$ cat config.mk
export PLATFORM = asap7
export DESIGN_NAME = bus_arbiter
export DESIGN_NICKNAME = d
export VERILOG_FILES = /design/src/rtl/bus_arbiter.sv
export SDC_FILE = /design/constraint.sdc
export NUM_CORES = 1
export LEC_CHECK = 0
export ABC_CLOCK_PERIOD_IN_PS = 820
export BUFFER_PORTS_ARGS = -buffer_cell BUFx2_ASAP7_75t_R
export CAP_MARGIN = 20
export CORE_ASPECT_RATIO = 0.75
export CORE_MARGIN = 1.2
export CORE_UTILIZATION = 55
export CORNER = TC
export CTS_BUF_LIST = BUFx16f_ASAP7_75t_R
export CTS_CLUSTER_DIAMETER = 30
export DETAILED_ROUTE_END_ITERATION = 8
export GPL_ROUTABILITY_DRIVEN = 0
export PLACE_DENSITY = 0.85
export SLEW_MARGIN = 10
export SYNTH_ARGS = -nofsm -noshare
export SYNTH_HDL_FRONTEND = slang
export SYNTH_SLANG_ARGS = --single-unit
$ cat constraint.sdc
# times in ps, capacitances in fF
create_clock -name clk -period 820 [get_ports clk]
set_input_delay 82 -clock clk [delete_from_list [all_inputs] [get_ports clk]]
set_output_delay 82 -clock clk [all_outputs]
set_load 1 [all_outputs]
$ cat src/rtl/bus_arbiter.sv
// Two-master round-robin arbiter for the shared CPU data bus (master 0 = core, master 1 = DMA).
// One transaction at a time: IDLE -> ACCESS (until ready or timeout) -> RESP (done pulse).
module bus_arbiter #(
  parameter int TIMEOUT = 16
) (
  input  logic        clk,
  input  logic        reset,
  input  logic        m0_req,
  input  logic        m1_req,
  input  logic        m0_we,
  input  logic        m1_we,
  input  logic [31:0] m0_addr,
  input  logic [31:0] m1_addr,
  input  logic [31:0] m0_wdata,
  input  logic [31:0] m1_wdata,
  input  logic [1:0]  m0_size,
  input  logic [1:0]  m1_size,
  output logic        m0_gnt,
  output logic        m1_gnt,
  output logic        m0_done,
  output logic        m1_done,
  output logic        m0_err,
  output logic        m1_err,
  output logic [31:0] m0_rdata,
  output logic [31:0] m1_rdata,
  output logic        busValid,
  input  logic        busReady,
  output logic        busWe,
  output logic [31:0] busAddr,
  output logic [31:0] busWData,
  output logic [1:0]  memSize,
  input  logic [31:0] busRData
);

  localparam int CW = $clog2(TIMEOUT + 2);
  localparam logic [CW-1:0] TMAX    = CW'(TIMEOUT - 1);
  localparam logic [CW-1:0] CNT_ONE = CW'(32'd1);
  localparam bit            TO_EN   = (TIMEOUT != 0);

  typedef enum logic [1:0] {IDLE = 2'd0, ACCESS = 2'd1, RESP = 2'd2} state_t;

  state_t        state_r, state_s;
  logic          owner_r, owner_s;
  logic          last_r, last_s;
  logic          win_s;
  logic [CW-1:0] cnt_r, cnt_s;
  logic          valid_r, valid_s;
  logic          we_r, we_s;
  logic [31:0]   addr_r, addr_s;
  logic [31:0]   wdata_r, wdata_s;
  logic [1:0]    size_r, size_s;
  logic [1:0]    gnt_r, gnt_s;
  logic [1:0]    done_r, done_s;
  logic [1:0]    err_r, err_s;
  logic [31:0]   rdata0_r, rdata0_s;
  logic [31:0]   rdata1_r, rdata1_s;

  // Next-state and next-output logic; every output is computed here and registered below.
  always_comb begin
    state_s  = state_r;
    owner_s  = owner_r;
    last_s   = last_r;
    cnt_s    = cnt_r;
    win_s    = 1'b0;
    valid_s  = valid_r;
    we_s     = we_r;
    addr_s   = addr_r;
    wdata_s  = wdata_r;
    size_s   = size_r;
    gnt_s    = 2'b00;
    done_s   = 2'b00;
    err_s    = 2'b00;
    rdata0_s = rdata0_r;
    rdata1_s = rdata1_r;
    case (state_r)
      IDLE: begin
        if (m0_req || m1_req) begin
          // On a tie the master that did not win last time goes first.
          if (m0_req && m1_req) begin
            win_s = ~last_r;
          end else if (m1_req) begin
            win_s = 1'b1;
          end else begin
            win_s = 1'b0;
          end
          state_s        = ACCESS;
          owner_s        = win_s;
          last_s         = win_s;
          cnt_s          = '0;
          valid_s        = 1'b1;
          gnt_s[win_s]   = 1'b1;
          if (win_s) begin
            we_s    = m1_we;
            addr_s  = m1_addr;
            wdata_s = m1_wdata;
            size_s  = m1_size;
          end else begin
            we_s    = m0_we;
            addr_s  = m0_addr;
            wdata_s = m0_wdata;
            size_s  = m0_size;
          end
        end else begin
          state_s = IDLE;
        end
      end
      ACCESS: begin
        if (busReady) begin
          state_s         = RESP;
          valid_s         = 1'b0;
          we_s            = 1'b0;
          done_s[owner_r] = 1'b1;
          if (we_r) begin
            rdata0_s = rdata0_r;
            rdata1_s = rdata1_r;
          end else if (owner_r) begin
            rdata1_s = busRData;
          end else begin
            rdata0_s = busRData;
          end
        end else if (TO_EN && (cnt_r == TMAX)) begin
          state_s         = RESP;
          valid_s         = 1'b0;
          we_s            = 1'b0;
          done_s[owner_r] = 1'b1;
          err_s[owner_r]  = 1'b1;
          if (owner_r) begin
            rdata1_s = 32'h0000_0000;
          end else begin
            rdata0_s = 32'h0000_0000;
          end
        end else begin
          cnt_s = cnt_r + CNT_ONE;
        end
      end
      RESP: begin
        state_s = IDLE;
      end
      default: begin
        state_s = IDLE;
        valid_s = 1'b0;
        we_s    = 1'b0;
      end
    endcase
  end

  // State and output registers; reset aborts any transaction without a done pulse.
  always_ff @(posedge clk or negedge reset) begin
    if (!reset) begin
      state_r  <= IDLE;
      owner_r  <= 1'b0;
      last_r   <= 1'b1;
      cnt_r    <= '0;
      valid_r  <= 1'b0;
      we_r     <= 1'b0;
      addr_r   <= 32'h0000_0000;
      wdata_r  <= 32'h0000_0000;
      size_r   <= 2'b00;
      gnt_r    <= 2'b00;
      done_r   <= 2'b00;
      err_r    <= 2'b00;
      rdata0_r <= 32'h0000_0000;
      rdata1_r <= 32'h0000_0000;
    end else begin
      state_r  <= state_s;
      owner_r  <= owner_s;
      last_r   <= last_s;
      cnt_r    <= cnt_s;
      valid_r  <= valid_s;
      we_r     <= we_s;
      addr_r   <= addr_s;
      wdata_r  <= wdata_s;
      size_r   <= size_s;
      gnt_r    <= gnt_s;
      done_r   <= done_s;
      err_r    <= err_s;
      rdata0_r <= rdata0_s;
      rdata1_r <= rdata1_s;
    end
  end

  assign m0_gnt   = gnt_r[0];
  assign m1_gnt   = gnt_r[1];
  assign m0_done  = done_r[0];
  assign m1_done  = done_r[1];
  assign m0_err   = err_r[0];
  assign m1_err   = err_r[1];
  assign m0_rdata = rdata0_r;
  assign m1_rdata = rdata1_r;
  assign busValid = valid_r;
  assign busWe    = we_r;
  assign busAddr  = addr_r;
  assign busWData = wdata_r;
  assign memSize  = size_r;

endmodule

; ---- Yosys cells after proc, flatten, opt, wreduce, memory -nomap -nowiden
; Cells that the tools add are included.
[totals]
ff_bits = 147
inputBits = 171
output_inout_bits = 138
elab_cells = 85
[classes]
add_sub_neg = 1
order_cmp = 4
n_eq_ne = 8
muxes = 43
n_bitwise = 3
n_reduce_logical = 12
[ops]
columns = op, n
row1 = $mux 32, 12
row2 = $mux 2, 10
row3 = $mux 5, 3
row4 = $mux 1, 12
row5 = $reduce_and 4->1, 3
row6 = $pmux 5 s2, 1
row7 = $ne 2x2->1 const B, 4
row8 = $pmux 1 s3, 2
row9 = $add 5x1->5 const B, 1
row10 = $eq 5x4->1 const B, 1
row11 = $lt 1x2->1 const B, 2
row12 = $pmux 2 s2, 1
row13 = $reduce_bool 2->1, 2
row14 = $logic_and 1x1->1, 3
row15 = $ne 3x3->1 const B, 1
row16 = $not 1->1, 3
row17 = $reduce_and 3->1, 1
row18 = $demux 1 s1, 2
row19 = $eq 2x1->1 const B, 1
row20 = $eq 2x2->1 const B, 1
row21 = $ge 1x1->1 const B, 2
row22 = $logic_not 2->1, 1
row23 = $reduce_and 2->1, 1
row24 = $logic_or 1x1->1, 1

; ---- Logic depth before layout (Yosys ltp)
; Gate-level depths: netlist of run 1.
[logic_depth]
ltp_word = 10
ltp_mapped = 7

; ---- Worst setup path after synthesis of run 1
; No wires, ideal clock.
[synth_path]
path_kind = register to register
from = register cnt_r[0]
to = register rdata0_r[0] (netlist: m0_rdata[0])
setup_time_ps = 27.6
arrival_time_ps = 253.2
t_required_ps = 792.4
slack_ps = 539.3
stages_incl_launch_ff = 8
path_buffers = 3
synth_period_minus_slack_ps = 280.7
path_cell_list = DFFASRHQNx1 > BUFx6f > OR4x2 > OA31x2 > BUFx6f > BUFx6f > OR3x1 > OAI21x1
[synth_via]
elab_chain_len = 3
[synth_rtl]
columns = element, line
row1 = start: declaration, 46  ; logic [CW-1:0] cnt_r, cnt_s;
row2 = start signal: assignment, 168  ; cnt_r <= cnt_s;
row3 = $eq 5x4->1, 121  ; end else if (TO_EN && (cnt_r == TMAX)) begin
row4 = $reduce_bool 2->1 (no source line), --
row5 = $reduce_and 4->1 (no source line), --
row6 = end signal: assignment, 177  ; rdata0_r <= rdata0_s;
row7 = end: declaration, 55  ; logic [31:0] rdata0_r, rdata0_s;
; Every way passes these cells.
; A chain may end at the register's enable or synchronous reset.

; ---- Worst setup path after layout of run 1
[layout_path]
from = input port busReady
to = register rdata0_r[16] (netlist: m0_rdata[16])
[layout_via]
elab_chain_len = 2
elab_cells_between_ends = 4
classes_between = eq/ne (1) / mux (1) / reduce/logical (2)
[layout_rtl]
columns = element, line
row1 = start: declaration, 27  ; input logic busReady,
row2 = $ne 2x2->1 (no source line) or $reduce_bool 2->1 (tied branches), --
row3 = $reduce_and 4->1 (no source line), --
; Several ways; a longest one is shown, not always the timed one.

==> flow_summary.toml, run 1 <==
[route]
via_count = 8490
wl_per_cell_um = 2.14
drt_wl_total_um = 2640
viasPerCell = 6.87
drc_errors = 0
drt_iter0_markers = 210
dr.pass1.iters = 6
antenna_left = 0

[final_layout]
layout_commonest_cell = "BUFx2"
antenna_cells = 0
fin_cells = 1235
nFillCells = 970
seq_area_um2 = 55.7
final_util_pct = 75.2
areaGrowthSynthToFinish_pct = 31.6
multiInputGateArea_um2 = 38.6
final_cell_area_um2 = 140
final_cell_mix = "BUFx2, INVx1, DFFASRHQNx1, TIEHIx1, OR3x1"
final_nets = 1307
drive_gt1_share_pct = 39.4

[global_routing]
overflow = 0
grt_pass1_wl_um = 4100
grt_max_degree = 82
grtUsageTotal_pct = 12.0
grt_pass1_vias = 7882

[clocking]
cts.sinks = 147
path_clk_slew_ps = 12
cts_setup_buffers = 0
cts.path.max_buffers = 2
holdBufCountCts = 0
clk_latency_ps = 59
clockRootBuffer = "BUFx16f"
numCtsBuffers = 17
cts_tree = "built"
cts_max_level = 4
cts_resized = 0

[worst_setup_path]
crit_type = "in2reg"
path_cells = "BUFx2 -> BUFx3 -> OA31x2 -> NOR2x1 -> BUFx3 -> OAI21x1"
endpoint_kind = "register"
cp_slowest_cell = "OA31x2"
worstPathRequired_ps = 853
start_kind = "input port"
path_max_fanout = 66
rrSetupSlack_ps = 312
crit_arrival_ps = 563
path_common_cell = "BUFx3"
slowest_delay_ps = 142

[place]
dp_slack_ps = 259
io_buffer_count = 308
dp_hpwl_um = 2000
place_area_um2 = 133
placed_cells = 1203

[sta]
fin_crit_ps = 530
timing.fmax_mhz = 1890
rsz0062_at_grt = "no"
finClkSkew_ps = 5.31
worst_slew_pin_slew_ps = 247
whs_ps = 45.2
slew_headroom_pct = 22.7
hold_viol = 0
setup-tns-final_ps = 0
finalCritPeriodShare_pct = 64.7
setup_ws_ps = 290
setup_viol = 0
slew_violations = 0

[die]
placementRows = 43
die_y_um = 14.4
start_util_pct = 57.1
die_x_um = 18.4
ioPinCount = 309
die_area_um2 = 266
core_um2 = 186

[pwr]
leakage_nw = 95.3
power_density_mw_per_mm2 = 8050
p_int_mw = 0.728
comb_power_share_pct = 39.9
switching_share_pct = 35.2
power_frac_clock_pct = 21.8
total_power_mw = 1.12
peakVddDrop_v = 0.00426
p_switching_mw = 0.395
power_frac_seq_pct = 38.3

[synth]
ys_ff_latch = 147
syn_avg_cell_area_um2 = 0.149
syn_inst = 712
synth_cell_type_count = 26
synth_area_um2 = 106
yosysWarnings = 1
synth_seq_area_share_pct = 52.6

[flow_run]
maxCapViolCount = 0

[status]
run_status = "complete, no violations"

[worst_hold_path]
min_path_type = "in2async"
## cell families (layout without fill, tap and decap cells)
kind of cell	Yosys count	after routing	share of synthesized area, %
flops	147	147	52.6
buf+inv	206	497	11.0
compound gates	207	207	23.8
other cells	1	147	0.0412
simple gates	151	151	12.6
## cell usage after synthesis (all sizes together)
cell	n	area (µm²)
AO21	34	2.97
BUF	56	5.12
AO31	1	0.233
AOI211	1	0.175
AND4	1	0.102
OA21	31	3.16
OA211	30	3.50
AND3	1	0.0875
DFFASRHQN	147	55.7
AO222	38	6.65
OA31	1	0.219
OR3	70	6.12
TIEHI	1	0.0437
OR4	3	0.321
AO22	1	0.131
OAI21	68	7.93
NOR2	4	0.350
AND5	1	0.117
AND2	6	0.525
INV	150	6.56
NAND3	1	0.160
NAND2	64	5.60
AOI21	2	0.233
## worst paths after layout
kind / startpoint / to / depth (start not counted)
max: busReady / m0_rdata[16] / 6
min: reset / m1_rdata[20] / 1
max reg2reg: cnt_r[0] / m0_rdata[16] / 5
min reg2reg: m1_rdata[28] / m1_rdata[28] / 1
max in group asynchronous: reset / state_r[0] / 2
min in group clk: m1_addr[29] / busAddr[29] / 2
## layout make-up
cell class	instances	area share (%)
multi-input cells	358	27.7
well taps	86	1.80
inverters	150	4.70
flip-flops and latches	147	39.9
repair buffers	315	16.6
clock buffers	17	3.91
clock inverters	15	0.826
tie cells	147	4.61
## sequential cells by signal (all words and copies together), names as in the netlist
| register | flops |
|---|---|
| busValid | 1 |
| owner_r | 1 |
| m1_rdata | 32 |
| busAddr | 32 |
| busWe | 1 |
| gnt_r | 2 |
| memSize | 2 |
| cnt_r | 5 |
| state_r | 2 |
| last_r | 1 |
| m0_rdata | 32 |
| err_r | 2 |
| busWData | 32 |
| done_r | 2 |
## critical path: cells and delay by family
family	cells	cell delay, ps
buffers and inverters	3	150
and+or+nand+nor	1	124
AOI/OAI and AO/OA	2	164
## per-layer routing
| layer | up-vias | part of all wire, % | GRT usage, % | wire, µm |
|---|---|---|---|---|
| M7 | - | 0 | 0 | 0 |
| M5 | 0 | 6.4 | 4.64 | 168 |
| M4 | 175 | 19 | 8.71 | 498 |
| M3 | 825 | 43 | 20.8 | 1140 |
| M1 | 3079 | - | - | - |
| M2 | 4411 | 32 | 25.7 | 835 |
| M6 | 0 | 0 | 0 | 0 |
## power groups by stage
stage                     clock network [mW]  registers (mW)  logic (mW)
after floorplan                            0           0.415       0.320
after global placement                     0           0.431       0.445
after detailed placement                   0           0.432       0.450
after CTS                              0.245           0.429       0.452
after global routing                   0.252           0.436       0.475
final                                  0.244           0.430       0.448
Note: power is estimated with default switching activity, not from simulation.
==> run 2, diff against run 1 <==
ABC_AREA = 1   (was not set)
ABC_CLOCK_PERIOD_IN_PS = 467   (was 820)
CORE_UTILIZATION = 48   (was 55)
PLACE_DENSITY = 0.77   (was 0.85)
clock period = 467 ps   (was 820 ps; I/O delays follow)
==> run 2 against run 1 <==
Compared with the run above: sequential power grew 52%; worst setup slack lost 170 ps; clock power grew 73%; largest power group unchanged; highest routed layer unchanged.
==> flow_summary.toml, run 2 <==
[clocking]
clk_latency_ps = 61
cts_resized = 0
clockRootBuffer = "BUFx16f"
numCtsBuffers = 17
cts_max_level = 4
cts_tree = "built"
holdBufCountCts = 3
cts_setup_buffers = 0
path_clk_slew_ps = 12
cts.path.max_buffers = 2
cts.sinks = 147

[die]
placementRows = 52
start_util_pct = 49.1
die_x_um = 21.5
core_um2 = 267
die_area_um2 = 359
die_y_um = 16.7
ioPinCount = 309

[final_layout]
areaGrowthSynthToFinish_pct = 25.6
fin_cells = 1386
final_util_pct = 61.6
final_cell_area_um2 = 164
nFillCells = 1408
antenna_cells = 0
layout_commonest_cell = "BUFx2"
final_nets = 1441
final_cell_mix = "BUFx2, INVx1, DFFASRHQNx1, TIEHIx1, NAND2x1"
drive_gt1_share_pct = 38.8

[worst_setup_path]
r2r-start = "state_r[1]"
slowest_delay_ps = 74
cp_slowest_cell = "DFFASRHQNx1"
worstPathRequired_ps = 498
crit_type = "reg2reg"
critPathTopFamily = "flip-flops"
reg2regPathDepth = 5
crit_buf_inv = 1
path_cells = "NAND2x1 -> OR2x2 -> BUFx10 -> AOI21x1 -> AOI22x1"
start_kind = "register"
path_max_fanout = 101
crit_start = "state_r[1]"
path_depth = 5
crit_arrival_ps = 375
endpoint_kind = "register"

[sta]
whs_ps = 4.40
setup_ws_ps = 123
slew_violations = 0
slew_headroom_pct = 26.7
hold_viol = 0
rsz0062_at_grt = "no"
fin_crit_ps = 344
setup-tns-final_ps = 0
timing.fmax_mhz = 2900
finClkSkew_ps = 6.49
worst_slew_pin_slew_ps = 235
finalCritPeriodShare_pct = 73.7
setup_viol = 0

[place]
io_buffer_count = 308
dp_slack_ps = 138
placed_cells = 1352
dp_hpwl_um = 2170
place_area_um2 = 158

[global_routing]
grt_pass1_vias = 8522
grtUsageTotal_pct = 9.91
grt_max_degree = 102
overflow = 0
grt_pass1_wl_um = 4550

[route]
dr.pass1.iters = 4
viasPerCell = 6.52
antenna_left = 0
drt_iter0_markers = 181
drt_wl_total_um = 2910
drc_errors = 0
via_count = 9036
wl_per_cell_um = 2.10

[flow_run]
maxCapViolCount = 0

[synth]
synth_area_um2 = 131
synth_ff_type = "DFFASRHQNx1"
synth_top_area_share_pct = 42.5
syn_avg_cell_area_um2 = 0.157
synthTopCellsByArea = "DFFASRHQNx1, NAND2x1, AOI22x1, NAND2x2, NAND3x2"
async_flop_share_pct = 100
ys_ff_latch = 147
syn_inst = 836
synth_common_cells = "INVx1, DFFASRHQNx1, NAND2x1"
synth_cell_type_count = 25
yosysMostFrequentCell = "INVx1"
synth_seq_area_share_pct = 42.5
yosysTopAreaCell = "DFFASRHQNx1"
yosysWarnings = 1

[pwr]
total_power_mw = 2.19
peakVddDrop_v = 0.00574
power_density_mw_per_mm2 = 13300
leakage_nw = 109

[worst_hold_path]
min_path_type = "in2reg"
whs_path_depth = 3
hp-start = "m1_addr[28]"

[status]
run_status = "complete, no violations"
## run 2: path summary, 6_finish.rpt
kind | to | slack (ps)
worst max-delay path | busAddr[0] | 123
worst min-delay path | busAddr[28] | 4
worst max register to register | busAddr[0] | 123
worst min register to register | busValid | 57
max in group asynchronous | m1_rdata[23] | 311
min in group asynchronous | busAddr[13] | 6
## run 2: area by class of cell
cell class | instances | area, µm² | area share (%)
timing repair buffer | 326 | 24.5 | 14.9
tap | 104 | 3.03 | 1.84
inverter | 156 | 6.94 | 4.22
clock inverter | 14 | 0.919 | 0.558
sequential | 147 | 55.7 | 33.9
clock buffer | 17 | 5.45 | 3.32
multi-input combinational | 475 | 61.5 | 37.4
tie | 147 | 6.43 | 3.91
## run 2: power breakdown
group | internal (mW) | switching [mW] | total (mW)
registers | 0.584 | 0.0688 | 0.653
clock network | 0.257 | 0.166 | 0.423
logic | 0.407 | 0.706 | 1.11
## run 2: layer usage
metal / wire [µm] / share of wire, % / vias to the layer above / global-route usage (%)
M7: 0 / 0 / - / 0
M6: 0 / 0 / 0 / 0
M5: 170 / 5.8 / 0 / 3.93
M4: 443 / 15 / 173 / 6.21
M3: 1270 / 44 / 666 / 17.1
M2: 1020 / 35 / 4886 / 22.2
M1: - / - / 3311 / -
## run 2: cell families (layout without fill, tap and decap cells)
family	count (synthesis)	count (layout)	synth area share, %
buf+inv	213	513	10.5
compound gates	176	176	17.0
flops	147	147	42.5
other cells	1	147	0.0334
simple gates	299	299	29.9
## run 2: worst min-delay path: cells and delay by family
family	cells	cell delay [ps]
and+or+nand+nor	1	7
buffers and inverters	1	15
AOI/OAI and AO/OA	1	8
